`config.mk`:
```
export PLATFORM = ihp-sg13g2
export DESIGN_NAME = logic_op_arbiter_flat
export DESIGN_NICKNAME = d
export VERILOG_FILES = /design/src/rtl/logic_op_arbiter_if.sv /design/src/rtl/logic_op_arbiter.sv /design/src/flat_wrapper.sv
export SDC_FILE = /design/constraint.sdc
export NUM_CORES = 1
export LEC_CHECK = 0
export ABC_AREA = 1
export ABC_CLOCK_PERIOD_IN_PS = 3400
export BUFFER_PORTS_ARGS = -buffer_cell sg13g2_buf_2
export CAP_MARGIN = 10
export CORE_MARGIN = 20
export CORE_UTILIZATION = 45
export CTS_CLUSTER_DIAMETER = 120
export CTS_CLUSTER_SIZE = 6
export DETAILED_ROUTE_END_ITERATION = 7
export PLACE_DENSITY = 0.79
export SLEW_MARGIN = 25
export SYNTH_ARGS = -nofsm -noshare
export SYNTH_HDL_FRONTEND = slang
export SYNTH_SLANG_ARGS = --single-unit
```
`constraint.sdc`:
```
create_clock -name CLK -period 3.4 [get_ports CLK]
set_input_delay 0.68 -clock CLK [delete_from_list [all_inputs] [get_ports CLK]]
set_output_delay 0.68 -clock CLK [all_outputs]
set_load 0.01 [all_outputs]
```
`src/rtl/logic_op_arbiter_if.sv`:
```
// Request/response bundle between two requesters, the arbiter and the shared
// 32-bit logic unit. The arbiter takes the slave side; the environment takes master.
interface logic_op_arbiter_if #(
    parameter int DATA_WIDTH = 32,
    parameter int CNT_WIDTH  = 16
);
    logic                  req0;
    logic [1:0]            op0;
    logic [DATA_WIDTH-1:0] a0;
    logic [DATA_WIDTH-1:0] b0;
    logic                  ack0;

    logic                  req1;
    logic [1:0]            op1;
    logic [DATA_WIDTH-1:0] a1;
    logic [DATA_WIDTH-1:0] b1;
    logic                  ack1;

    logic [1:0]            lu_op;
    logic [DATA_WIDTH-1:0] lu_a;
    logic [DATA_WIDTH-1:0] lu_b;
    logic [DATA_WIDTH-1:0] lu_y;

    logic [DATA_WIDTH-1:0] result;
    logic                  result_owner;
    logic                  busy;
    logic [CNT_WIDTH-1:0]  op_count;

    modport slave (
        input  req0, op0, a0, b0, req1, op1, a1, b1, lu_y,
        output ack0, ack1, lu_op, lu_a, lu_b, result, result_owner, busy, op_count
    );

    modport master (
        output req0, op0, a0, b0, req1, op1, a1, b1, lu_y,
        input  ack0, ack1, lu_op, lu_a, lu_b, result, result_owner, busy, op_count
    );
endinterface

```
`src/rtl/logic_op_arbiter.sv`:
```
// Round-robin arbiter that time-shares one combinational logic unit between two
// requesters: grant in IDLE, evaluate in EXEC, acknowledge in DONE.
module logic_op_arbiter #(
    parameter int DATA_WIDTH = 32,
    parameter int CNT_WIDTH  = 16
) (
    input  logic              CLK,
    input  logic              RST,
    logic_op_arbiter_if.slave bus
);

    typedef enum logic [1:0] {
        IDLE = 2'd0,
        EXEC = 2'd1,
        DONE = 2'd2
    } state_t;

    state_t                state;
    state_t                state_next;
    logic                  grant;
    logic                  grant_sel;
    logic                  owner;
    logic                  last_grant;
    logic [1:0]            op_q;
    logic [DATA_WIDTH-1:0] a_q;
    logic [DATA_WIDTH-1:0] b_q;
    logic [DATA_WIDTH-1:0] result_q;
    logic                  result_owner_q;
    logic [CNT_WIDTH-1:0]  count_q;

    always_ff @(posedge CLK or posedge RST) begin
        if (RST) begin
            state <= IDLE;
        end else begin
            state <= state_next;
        end
    end

    // Under contention the requester that did not win last time goes next.
    always_comb begin
        state_next = state;
        grant      = 1'b0;
        grant_sel  = 1'b0;
        case (state)
            IDLE: begin
                if (bus.req0 || bus.req1) begin
                    grant      = 1'b1;
                    grant_sel  = (bus.req0 && bus.req1) ? ~last_grant : bus.req1;
                    state_next = EXEC;
                end
            end
            EXEC:    state_next = DONE;
            DONE:    state_next = IDLE;
            default: state_next = IDLE;
        endcase
    end

    // last_grant resets to 1 so requester 0 wins the very first tie.
    always_ff @(posedge CLK or posedge RST) begin
        if (RST) begin
            op_q           <= '0;
            a_q            <= '0;
            b_q            <= '0;
            owner          <= 1'b0;
            last_grant     <= 1'b1;
            result_q       <= '0;
            result_owner_q <= 1'b0;
            count_q        <= '0;
        end else begin
            if (grant) begin
                op_q       <= grant_sel ? bus.op1 : bus.op0;
                a_q        <= grant_sel ? bus.a1  : bus.a0;
                b_q        <= grant_sel ? bus.b1  : bus.b0;
                owner      <= grant_sel;
                last_grant <= grant_sel;
            end
            if (state == EXEC) begin
                result_q       <= bus.lu_y;
                result_owner_q <= owner;
            end
            if (state == DONE) begin
                count_q <= count_q + 1'b1;
            end
        end
    end

    assign bus.lu_op        = op_q;
    assign bus.lu_a         = a_q;
    assign bus.lu_b         = b_q;
    assign bus.result       = result_q;
    assign bus.result_owner = result_owner_q;
    assign bus.op_count     = count_q;
    assign bus.busy         = (state == EXEC) || (state == DONE);
    assign bus.ack0         = (state == DONE) && !owner;
    assign bus.ack1         = (state == DONE) && owner;

endmodule

```
`src/flat_wrapper.sv`:
```
// flat-port wrapper written by rule: the top's interface ports become plain ports
module logic_op_arbiter_flat 
#(
    parameter int DATA_WIDTH = 32,
    parameter int CNT_WIDTH  = 16
)
  (CLK, RST, bus_req0, bus_op0, bus_a0, bus_b0, bus_req1, bus_op1, bus_a1, bus_b1, bus_lu_y, bus_ack0, bus_ack1, bus_lu_op, bus_lu_a, bus_lu_b, bus_result, bus_result_owner, bus_busy, bus_op_count);
  logic_op_arbiter_if #(.DATA_WIDTH(DATA_WIDTH), .CNT_WIDTH(CNT_WIDTH)) bus_i ();
  input  logic CLK;
  input  logic RST;
  input wire logic [$bits(bus_i.req0)-1:0] bus_req0;
  input wire logic [$bits(bus_i.op0)-1:0] bus_op0;
  input wire logic [$bits(bus_i.a0)-1:0] bus_a0;
  input wire logic [$bits(bus_i.b0)-1:0] bus_b0;
  input wire logic [$bits(bus_i.req1)-1:0] bus_req1;
  input wire logic [$bits(bus_i.op1)-1:0] bus_op1;
  input wire logic [$bits(bus_i.a1)-1:0] bus_a1;
  input wire logic [$bits(bus_i.b1)-1:0] bus_b1;
  input wire logic [$bits(bus_i.lu_y)-1:0] bus_lu_y;
  output wire logic [$bits(bus_i.ack0)-1:0] bus_ack0;
  output wire logic [$bits(bus_i.ack1)-1:0] bus_ack1;
  output wire logic [$bits(bus_i.lu_op)-1:0] bus_lu_op;
  output wire logic [$bits(bus_i.lu_a)-1:0] bus_lu_a;
  output wire logic [$bits(bus_i.lu_b)-1:0] bus_lu_b;
  output wire logic [$bits(bus_i.result)-1:0] bus_result;
  output wire logic [$bits(bus_i.result_owner)-1:0] bus_result_owner;
  output wire logic [$bits(bus_i.busy)-1:0] bus_busy;
  output wire logic [$bits(bus_i.op_count)-1:0] bus_op_count;
  assign bus_i.req0 = bus_req0;
  assign bus_i.op0 = bus_op0;
  assign bus_i.a0 = bus_a0;
  assign bus_i.b0 = bus_b0;
  assign bus_i.req1 = bus_req1;
  assign bus_i.op1 = bus_op1;
  assign bus_i.a1 = bus_a1;
  assign bus_i.b1 = bus_b1;
  assign bus_i.lu_y = bus_lu_y;
  assign bus_ack0 = bus_i.ack0;
  assign bus_ack1 = bus_i.ack1;
  assign bus_lu_op = bus_i.lu_op;
  assign bus_lu_a = bus_i.lu_a;
  assign bus_lu_b = bus_i.lu_b;
  assign bus_result = bus_i.result;
  assign bus_result_owner = bus_i.result_owner;
  assign bus_busy = bus_i.busy;
  assign bus_op_count = bus_i.op_count;
  logic_op_arbiter #(.DATA_WIDTH(DATA_WIDTH), .CNT_WIDTH(CNT_WIDTH)) u_core (.CLK(CLK), .RST(RST), .bus(bus_i));
endmodule
```
**Yosys cells after proc, flatten, opt, wreduce, memory -nomap -nowiden**

Index checks and enable logic that the tools add are counted.

- Memories: 0
- Latch bits: 0
- Input port bits: 168
- RAM bits: 0
- Output and inout bits: 118
- ROM bits: 0
- Register bits after elaboration: 119

- Reduce and logical (&&, ||, !) cells: 7
- Shifts and indexed selects: 0
- Bitwise logic cells: 1
- Magnitude comparators: 0
- Mux-type cells: 10
- Divide/modulo/power cells: 0
- Add/subtract/negate cells: 1
- Eq/ne operators: 3
- Multiply operators: 0

Operators by type and width:

| cell | number |
|---|---|
| $mux W32 | 2 |
| $add A16 B1 Y16 const B | 1 |
| $mux W1 | 5 |
| $mux W2 | 2 |
| $pmux W2 S2 | 1 |
| $logic_and A1 B1 Y1 | 3 |
| $eq A2 B1 Y1 const B | 1 |
| $eq A2 B2 Y1 const B | 1 |
| $logic_not A2 Y1 | 1 |
| $logic_or A1 B1 Y1 | 2 |
| $ne A2 B1 Y1 const B | 1 |
| $logic_not A1 Y1 | 1 |
| $not A1 Y1 | 1 |

**Longest topological paths before layout**

Gate-level depths: netlist of run 1.

- Depth after elaboration: 5
- Gate-level depth with buffers: 9
- Mapped depth without buffers: 8

**Least setup slack after synthesis of run 1**

Ideal clock, no wire load.

- Path type: input-to-reg
- Start: input bus_req0
- End: register u_core.a_q[22], in the netlist u_core.bus.lu_a[22]
- Required time: 3.272 ns
- Arrival: 1.384 ns
- Setup time: 0.128 ns
- Stages on the path: 8
- Slack: 1.888 ns
- Path through: o21ai_1 -> buf_1 -> nor2_2 -> nor2_1 -> inv_1 -> buf_2 -> buf_2 -> o21ai_1

- Longest elaborated chain between the ends: 5
- Elaborated cells between the ends (all ways): 8
- Those cells by class: mux: 6; reduce/logical: 2

RTL lines:

| item | line | text |
|---|---|---|
| from (decl) | flat_wrapper.sv:11 | `input wire logic [$bits(bus_i.req0)-1:0] bus_req0;` |
| $logic_and A1 B1 Y1 | logic_op_arbiter.sv:48 | `grant_sel = (bus.req0 && bus.req1) ? ~last_grant : bus.req1;` |
| $mux W1 | logic_op_arbiter.sv:48 |  |
| $mux W1 | logic_op_arbiter.sv:46 | `if (bus.req0 \|\| bus.req1) begin` |
| $mux W1 | logic_op_arbiter.sv:44 | `case (state)` |
| $mux W32 | logic_op_arbiter.sv:72 | `a_q <= grant_sel ? bus.a1 : bus.a0;` |
| to (signal assigned) | logic_op_arbiter.sv:72 |  |
| to (decl) | logic_op_arbiter.sv:25 | `logic [DATA_WIDTH-1:0] a_q;` |

Parallel ways exist; a longest one is shown, timed or not.
A chain may end at the register's enable or synchronous reset.

**Worst setup path after layout of run 1**

- Start: input bus_req0
- End: register u_core.a_q[27], in the netlist u_core.bus.lu_a[27]

The elaborated chain is that of the path after synthesis.

==> run_results.csv, run 1 <==
group,metric,value,unit
power,switching_share,24.89,%
sta,setup_tns,0,ns
power,power-per-cell-area,493.6,mW/mm²
power,pwr-share-comb,25.0,%
cells_and_area,final_util,69.68,%
critical_path,r2r-end,"u_core.bus.lu_a[27]$_DFFE_PP0P_",
sta,final.period_utilization,49.10,%
outcome,violations,"fanout limit",
global_routing,antenna_found_initial,0,
cts,cts_resized,0,
route,wire_per_inst,30.10,µm
critical_path,setup.worst_path.class,"in2reg",
sta,fmax,599.0,MHz
die,num_rows,36,
cts,cts.sinks,119,
cts,clk_pin_slew,0.03,ns
sta,hold_viol,0,
global_routing,metal2_usage,23.84,%
placement,gp_congestion,0.6381,
sta,slew_viol_final,0,
power,internal_power,4977,µW
cts,cts_root_buffer,"buf_8",
sta,fin_worst_skew,0.008919,ns
die,core,0.01927,mm²
route,drt_first_pass_iters,4,
die,die_h,182.2,µm
sta,relSlewSlack,89.57,%
sta,setup_violations,0,
cells_and_area,mostFrequentLayoutCells,"buf_2 (285), dfrbpq_1 (119), nand2_1 (93)",
cts,cts_max_level,5,
critical_path,critPathArrivalTime,1.89,ns
global_routing,grt_first_pass_wirelength,37220,µm
critical_path,r2r-start,"u_core.state[0]$_DFFE_PP0P_",
route,drcViolationCount,0,
cells_and_area,nets,1006,
cts,clock_latency,0.36,ns
placement,dp_hpwl,20750,µm
global_routing,top_usage_layer,"Metal2",
critical_path,critPathMaxFanout,8,
cells_and_area,antennaDiodeCount,0,
power,power.total,6628,µW
power,vdd_drop_max,6370,µV
placement,port_buffers,285,
die,tap_cells,0,
power,clockPowerShare,29.3,%
critical_path,critPathCaptureType,"flop",
hold_path,worstHoldStart,"u_core.bus.op_count[6]$_DFFE_PP0P_",
power,leakagePower,0.4880,µW
yosys,syn_nets,643,
global_routing,grt_max_degree,17,
die,die_w,182.2,µm
cts,cts_inserted_buffers,49,
route,drt_wl_total,25430,µm
die,die-area,0.03321,mm²
cts,cts_tree,"done",
route,viasPerCell,5.480,
yosys,ys_ff_latch,119,
cells_and_area,areaGrowthSynthToFinish,47.50,%
critical_path,required,3.62,ns
global_routing,grtUsagemetal4,0,%
die,start_util,47.24,%
yosys,ys_seq_area_share,64.05,%
route,ant_nets,0,
global_routing,metal3_usage,17.44,%
hold_path,min_path_type,"reg2reg",
yosys,synth.area.top_cells,"dfrbpq_1 (64%), nand2_1 (7.4%), mux2_1 (6.4%)",
cts,ctsHoldBuffers,0,
yosys,syn-cell-area,0.009103,mm²
yosys,netlist_instances,475,
global_routing,grt_use_total,10.15,%
hold_path,hold-path-cell-count,1,
critical_path,rrSetupSlack,1.81,ns
yosys,yosysTopAreaCell,"dfrbpq_1",
yosys,synth.distinct_cells,23,
route,drt_iter0_drc,246,
sta,period_minus_slack,1.669,ns
yosys,yosys.area.top_type_share,64.05,%
cells_and_area,final_common_cell,"buf_2",
critical_path,r2r_cells,9,
sta,drv_fanout,1,
cells_and_area,drive_gt1_share,40.47,%
yosys,ys_warn_count,1,
hold_path,min_to,"u_core.bus.op_count[6]$_DFFE_PP0P_",
power,p_seq_share,45.7,%
route,dr_total_vias,4631,
die,io-pin-count,286,
sta,tightest_slew,0.2616,ns
run,drv_cap,0,
yosys,syn_area_per_cell,19.16,µm²
outcome,status,"complete, but fails checks",
global_routing,grt_pass1_vias,4967,
power,p_switching,1650,µW
global_routing,grt_overflow,0,
critical_path,worst_setup_path_start_kind,"input pin",
cts,post-cts-setup-buffer-count,0,
sta,rsz0062_at_grt,"false",
cts,clockBufferDepth,3,
-- cell usage after synthesis --
cell,n
a22oi_1,38
nor2_2,2
xor2_1,2
nor3_1,2
mux2_1,32
a21oi_1,5
nor2_1,12
buf_1,20
xnor2_1,8
nand3_1,29
nor3_2,2
nor4_2,1
buf_2,6
o21ai_1,40
nand2b_1,2
a21o_1,2
dfrbpq_1,119
nand4_1,3
nand2_2,2
nand2_1,93
inv_1,53
inv_4,1
nor2b_1,1
-- per-stage QoR --
stage / instances / setup slack [ns] / instance area [µm²] / hold slack (ns)
finish: 845 / 1.731 / 13430 / 0.2917
global route: 845 / 1.624 / 13430 / 0.3091
CTS: 845 / 1.774 / 13430 / 0.2955
detailed placement: 787 / 1.396 / 11870 / 0.2893
global placement: 787 / 1.481 / 11870 / 0.2828
floorplan: 475 / 0.4734 / 9103 / 0.2901
-- state kept, by name, summed over array words and instances, names as in the netlist --
| name | cells |
|---|---|
| u_core.bus.lu_a | 32 |
| u_core.bus.lu_b | 32 |
| u_core.bus.lu_op | 2 |
| u_core.bus.op_count | 16 |
| u_core.bus.result | 32 |
| u_core.bus.result_owner | 1 |
| u_core.last_grant | 1 |
| u_core.owner | 1 |
| u_core.state | 2 |
-- cells by family after synthesis --
logic type | Yosys count | synth area share [%]
multiplexers | 32 | 6.379
AO/OA/AOI/OAI | 85 | 9.294
AND/OR/NAND/NOR | 149 | 13.20
flip-flops | 119 | 64.05
buffers and inverters | 80 | 5.482
XOR/XNOR | 10 | 1.595
-- how the worst max path moves through the flow --
stage / cells past startpoint / startpoint / slack [ns] / endpoint
CTS: 10 / bus_req0 / 1.77 / u_core.bus.lu_a[27]$_DFFE_PP0P_
global route: 9 / u_core.state[1]$_DFFE_PP0P_ / 1.62 / u_core.bus.lu_a[27]$_DFFE_PP0P_
floorplan: 1 / RST / 0.47 / u_core.bus.lu_a[0]$_DFFE_PP0P_
global placement: 10 / bus_req0 / 1.48 / u_core.bus.lu_a[24]$_DFFE_PP0P_
detailed placement: 9 / bus_req0 / 1.40 / u_core.bus.lu_a[27]$_DFFE_PP0P_
finish: 9 / bus_req0 / 1.73 / u_core.bus.lu_a[27]$_DFFE_PP0P_
-- power groups by stage --
stage | combinational, µW | clock, µW | sequential, µW
global placement | 1610 | 0 | 3020
detailed placement | 1670 | 0 | 3030
CTS | 1670 | 1950 | 3030
finish | 1660 | 1940 | 3030
global route | 1820 | 2020 | 3080
floorplan | 741 | 0 | 3130
-- worst max-delay path: stages --
cell and delay, ns:
buf_2 0.06, o21ai_1 0.10, nor2_2 0.13, buf_1 0.17, buf_1 0.20, buf_1 0.20, buf_1 0.19, a22oi_1 0.09
o21ai_1 0.06
-- area by class of cell --
cell class,count,area (µm²)
fill,866,5842
sequential,119,5830
timing repair buffer,338,2970
multi-input combinational,276,2774
clock buffer,49,1504
inverter,54,299.4
clock inverter,9,48.99
-- per-layer routing --
layer | routed length (µm) | vias up
Metal5 | 0 | -
Metal2 | 12440 | 2118
Metal4 | 581 | 0
Metal3 | 12410 | 106
Metal1 | - | 2407
Power figures use the tool's default switching activity.
==> run 2: changes to the inputs <==
Settings changed: ABC_AREA 1 to 0, ABC_CLOCK_PERIOD_IN_PS 3400 to 1600, PLACE_DENSITY 0.79 to 0.8.
Clock period 3.4 ns to 1.6 ns, I/O delays scaled along.
==> run_results.csv, run 2 <==
group,metric,value,unit
yosys,synth_most_common_cell,"dfrbpq_1",
cells_and_area,drive_gt1_share,42.52,%
cts,clk_pin_slew,0.02,ns
yosys,ys_ff_latch,119,
power,power-per-cell-area,1041,mW/mm²
die,io-pin-count,286,
placement,gp_congestion,0.6176,
critical_path,setup.worst_path.class,"reg2reg",
yosys,ys_warn_count,1,
sta,drv_fanout,1,
route,drcViolationCount,0,
critical_path,r2r_cells,6,
yosys,ys_seq_area_share,64.46,%
cts,clockBufferDepth,3,
power,clockPowerShare,29.8,%
global_routing,top_usage_layer,"Metal2",
outcome,violations,"fanout limit",
die,die_w,181.8,µm
cts,cts_max_level,5,
yosys,yosys.area.top_type_share,64.46,%
route,drt_wl_total,25150,µm
die,tap_cells,0,
sta,whs,0.1515,ns
critical_path,critPathArrivalTime,1.49,ns
global_routing,grt_pass1_vias,4935,
placement,port_buffers,285,
global_routing,grt_overflow,0,
sta,fmax,788.9,MHz
yosys,yosysTopAreaCell,"dfrbpq_1",
power,leakagePower,0.4926,µW
sta,period_minus_slack,1.268,ns
cts,cts_tree,"done",
global_routing,metal3_usage,15.82,%
critical_path,critPathCaptureType,"flop",
outcome,status,"complete, but fails checks",
sta,setup_tns,0,ns
route,viasPerCell,5.567,
global_routing,grt_max_degree,17,
yosys,synthTopCellsByCount,"dfrbpq_1 (119), inv_1 (72), o21ai_1 (67), a22oi_1 (66), mux2_1 (33)",
sta,final.period_utilization,79.23,%
die,die_h,181.8,µm
cts,cts_inserted_buffers,49,
critical_path,worst_setup_path_start_kind,"flop",
cts,post-cts-setup-buffer-count,0,
die,start_util,46.95,%
power,p_switching,3428,µW
cells_and_area,antennaDiodeCount,0,
sta,hold_viol,0,
power,p_seq_share,45.5,%
route,wire_per_inst,30.83,µm
cells_and_area,nets,977,
placement,dp_cells,758,
route,ant_nets,0,
cells_and_area,mostFrequentLayoutCells,"buf_2 (291), dfrbpq_1 (119), inv_1 (80)",
cells_and_area,final_common_cell,"buf_2",
cts,cts_resized,0,
cells_and_area,fill_cells,848,
global_routing,grt_first_pass_wirelength,37090,µm
route,dr_total_vias,4543,
cts,cts_root_buffer,"buf_8",
yosys,synth_ff_type,"dfrbpq_1",
power,internal_power,10500,µW
route,drt_first_pass_iters,4,
power,pwr-share-comb,24.6,%
yosys,netlist_instances,437,
yosys,synth_xor_area_share,2.568,%
global_routing,antenna_found_initial,0,
power,switching_share,24.61,%
cells_and_area,areaGrowthSynthToFinish,47.89,%
yosys,yosys.area_share.simple,3.972,%
hold_path,min_path_type,"in2reg",
yosys,syn-cell-area,0.009047,mm²
global_routing,grt_use_total,10.03,%
critical_path,required,1.82,ns
yosys,synth_compound_area_share,14.92,%
sta,relSlewSlack,89.45,%
route,drt_iter0_drc,181,
global_routing,grtUsagemetal4,0.08109,%
placement,dp_hpwl,20140,µm
yosys,synth_mux_area_share,6.620,%
cts,clock_latency,0.36,ns
power,vdd_drop_max,11600,µV
yosys,synth_comb_area_leader,"compound AO/OA/AOI/OAI gates",
die,core,0.01927,mm²
sta,tightest_slew,0.2644,ns
sta,setup_violations,0,
sta,fin_worst_skew,0.005784,ns
die,die-area,0.03305,mm²
sta,rsz0062_at_grt,"false",
cells_and_area,stdcell_count,816,
die,num_rows,36,
yosys,syn_nets,605,
critical_path,critPathMaxFanout,8,
global_routing,metal2_usage,25.33,%
yosys,syn_area_per_cell,20.70,µm²
yosys,synth.area.top_cells,"dfrbpq_1 (64%), a22oi_1 (7.9%), o21ai_1 (6.7%)",
hold_path,hold-path-cell-count,2,
cts,cts.sinks,119,
cts,ctsHoldBuffers,0,
sta,slew_viol_final,0,
run,drv_cap,0,
yosys,synth.distinct_cells,26,
## run 2: cell types whose count changed after synthesis, sizes merged, moves of 2 or more
cell   delta
inv      +18
and3      +2
o21ai    +27
buf       +2
nand2    -87
xor2      +4
xnor2     +2
a21oi     -5
a22oi    +28
nand3    -27
nor2     -10
## run 2: final cells by class
type / instances / area (µm²) / area share [%]
timing repair buffer: 349 / 3061 / 22.88
clock buffer: 49 / 1504 / 11.24
inverter: 72 / 393.7 / 2.943
multi-input combinational: 218 / 2542 / 19.00
clock inverter: 9 / 48.99 / 0.3662
sequential: 119 / 5830 / 43.57
## run 2: metrics by stage
step / cell area (µm²) / utilization [%] / worst slack [ns] / power [µW]
final: 13380 / 69.44 / 0.3324 / 13930
after global routing: 13380 / 69.44 / 0.2369 / 14550
after CTS: 13380 / 69.44 / 0.3266 / 14000
after detailed placement: 11830 / 61.37 / 0.2823 / 9805
after global placement: 11830 / 61.37 / 0.3376 / 9676
after floorplan: 9048 / - / 0.02861 / 8132
## run 2: routing by layer
metal,vias to the layer above,routed length [µm]
Metal5,-,12
Metal4,2,504
Metal3,68,10960
Metal2,2114,13680
Metal1,2359,-
## run 2: path summary, 6_finish.rpt
kind,startpoint,end,slack [ns]
setup / recovery,u_core.state[1]$_DFFE_PP0P_,u_core.bus.lu_b[21]$_DFFE_PP0P_,0.33
hold / removal,bus_lu_y[18],u_core.bus.result[18]$_DFFE_PP0P_,0.15
setup reg to reg,u_core.state[1]$_DFFE_PP0P_,u_core.bus.lu_b[21]$_DFFE_PP0P_,0.33
hold reg to reg,u_core.bus.op_count[15]$_DFFE_PP0P_,u_core.bus.op_count[15]$_DFFE_PP0P_,0.29
max in group asynchronous,RST,u_core.bus.result[20]$_DFFE_PP0P_,0.85
min in group asynchronous,RST,u_core.bus.lu_b[14]$_DFFE_PP0P_,0.23
## run 2: logic make-up (layout without fill, tap and decap cells)
group | Yosys count | in the layout
XOR/XNOR | 16 | 16
AO/OA/AOI/OAI | 135 | 135
flip-flops | 119 | 119
multiplexers | 33 | 33
AND/OR/NAND/NOR | 34 | 34
buffers and inverters | 100 | 479
## run 2: power by group through the flow
stage               Clock [µW]  Combinational, µW  Sequential [µW]
CTS                       4180               3460             6360
detailed placement           0               3430             6370
finish                    4160               3430             6340
floorplan                    0               1590             6540
global route              4340               3750             6460
global placement             0               3340             6330
## run 2: critical path, stage by stage, from the launching register on
cell and delay, ns:
dfrbpq_1 0.19, nor2_1 0.14, and3_1 0.28, buf_2 0.17, buf_1 0.17, a22oi_1 0.12, o21ai_1 0.06
==> run 3: changes to the inputs <==
Settings changed: ABC_CLOCK_PERIOD_IN_PS 1600 to 1250.
Clock period 1.6 ns to 1.25 ns, I/O delays scaled along.
==> run_results.csv, run 3 (synthesis results as in run 2) <==
group,metric,value,unit
cts,cts.sinks,119,
outcome,violations,"fanout limit",
critical_path,critPathCaptureType,"primary output",
sta,fmax,841.7,MHz
global_routing,grt_use_total,10.29,%
critical_path,setup.worst_path.start,"u_core.state[0]$_DFFE_PP0P_",
cells_and_area,nets,983,
route,drt-metal2-wl,14330,µm
die,num_rows,36,
critical_path,path_cells,"nand2b_2 > nor2_1 > buf_2",
sta,relSlewSlack,89.46,%
hold_path,min_path_type,"in2reg",
critical_path,crit_path_max_incr_delay,0.19,ns
sta,hold_viol,0,
route,ant_nets,0,
sta,drv_fanout,1,
power,power.total,18100,µW
sta,slew_viol_final,0,
sta,layout_setup_ws,0.06187,ns
placement,dp_slack,0.09713,ns
critical_path,cp-endpoint,"bus_ack0",
die,core,0.01927,mm²
route,metal4_length,584,µm
critical_path,rrSetupSlack,0.10,ns
sta,fin_worst_skew,0.02111,ns
cts,clk_pin_slew,0.03,ns
cts,clock_latency,0.37,ns
cts,clockBufferDepth,3,
cts,cts_inserted_buffers,49,
sta,setup_violations,0,
die,io-pin-count,286,
global_routing,grt_first_pass_wirelength,37890,µm
critical_path,worst_setup_path_start_kind,"flop",
sta,setup_tns,0,ns
placement,dp_hpwl,20830,µm
die,die-area,0.03305,mm²
cts,cts_tree,"done",
route,wire_per_inst,31.79,µm
sta,rsz0062_at_grt,"false",
global_routing,grt_overflow,0,
critical_path,r2r-end,"u_core.bus.lu_b[28]$_DFFE_PP0P_",
power,leakagePower,0.4878,µW
route,drt_iter0_drc,238,
cells_and_area,areaGrowthSynthToFinish,49.76,%
sta,tightest_slew,0.2643,ns
cts,cts_max_level,5,
power,power-per-cell-area,1336,mW/mm²
sta,period_minus_slack,1.188,ns
outcome,status,"complete, but fails checks",
route,viasPerCell,5.803,
cells_and_area,mostFrequentLayoutCells,"buf_2 (297), dfrbpq_1 (118), inv_1 (80)",
power,vdd_drop_max,14290,µV
route,drt_first_pass_iters,4,
sta,final.period_utilization,95.05,%
die,die_w,181.8,µm
route,wl_metal3,11180,µm
critical_path,crit_slowest_cell,"dfrbpq_2",
global_routing,grt_max_degree,17,
run,drv_cap,0,
placement,port_buffers,285,
global_routing,grt_pass1_vias,5007,
cells_and_area,final_common_cell,"buf_2",
critical_path,critPathMaxFanout,7,
critical_path,r2r-start,"u_core.state[1]$_DFFE_PP0P_",
route,dr_total_vias,4770,
cts,cts_root_buffer,"buf_8",
critical_path,required,1.00,ns
route,drt_wl_total,26130,µm
cells_and_area,drive_gt1_share,44.04,%
die,tap_cells,0,
critical_path,setup.worst_path.class,"reg2out",
die,die_h,181.8,µm
route,drcViolationCount,0,
global_routing,antenna_found_initial,0,
cells_and_area,antennaDiodeCount,0,
critical_path,critPathArrivalTime,0.94,ns
die,start_util,46.95,%
critical_path,r2r_cells,6,
placement,gp_congestion,0.6247,
cts,ctsHoldBuffers,0,
## run 3: area by class of cell
type                            count  area (µm²)
Multi-Input combinational cell    218        2546
Clock inverter                      9       48.99
Timing Repair Buffer              355        3221
Clock buffer                       49        1504
Fill cell                         831        5721
Inverter                           72       397.4
Sequential cell                   119        5831
## run 3: stage by stage
step / util [%] / hold WS [ns] / instances / instance area (µm²)
final: 70.31 / 0.07352 / 822 / 13550
after CTS: 70.20 / 0.06270 / 819 / 13530
after global placement: 62.15 / 0.2694 / 762 / 11980
after detailed placement: 62.15 / 0.2769 / 762 / 11980
after global routing: 70.31 / 0.03504 / 822 / 13550
after floorplan: - / 0.2811 / 437 / 9052
## run 3: worst max-delay path, delay by kind of cell, from the launching register on
family,cells,cell delay (ns)
buf+inv,1,0.12
flops,1,0.19
simple gates,2,0.29
## run 3: layer usage
metal   vias to the layer above  share of wire, %  track usage [%]
Metal5                        -              0.10                0
Metal4                        6               2.2          0.01352
Metal3                      103                43            15.72
Metal2                     2290                55            26.71
Metal1                     2371                 -                -
## run 3: power breakdown
part	total [µW]	internal [µW]	switching, µW
Combinational	4670	2250	2420
Sequential	8160	7540	618
Clock	5270	3810	1460
Total	18100	13600	4500
## run 3: worst min-delay path by stage
stage                                                   start                             endpoint  slack, ns  cells after the start
final                                            bus_lu_y[20]    u_core.bus.result[20]$_DFFE_PP0P_       0.07                      2
after global routing                                bus_b0[1]       u_core.bus.lu_b[1]$_DFFE_PP0P_       0.04                      3
after CTS                                        bus_lu_y[31]    u_core.bus.result[31]$_DFFE_PP0P_       0.06                      2
after detailed placement  u_core.bus.op_count[15]$_DFFE_PP0P_  u_core.bus.op_count[15]$_DFFE_PP0P_       0.28                      1
after global placement    u_core.bus.op_count[15]$_DFFE_PP0P_  u_core.bus.op_count[15]$_DFFE_PP0P_       0.27                      1
after floorplan           u_core.bus.op_count[15]$_DFFE_PP0P_  u_core.bus.op_count[15]$_DFFE_PP0P_       0.28                      1
## run 3: what timing repair did
| item | CTS | global route |
|---|---|---|
| setup buffers | 0 | 3 |
| gates resized for setup | 2 | 0 |
| setup endpoints to repair | 2 | 1 |
| pin swaps | 0 | 0 |
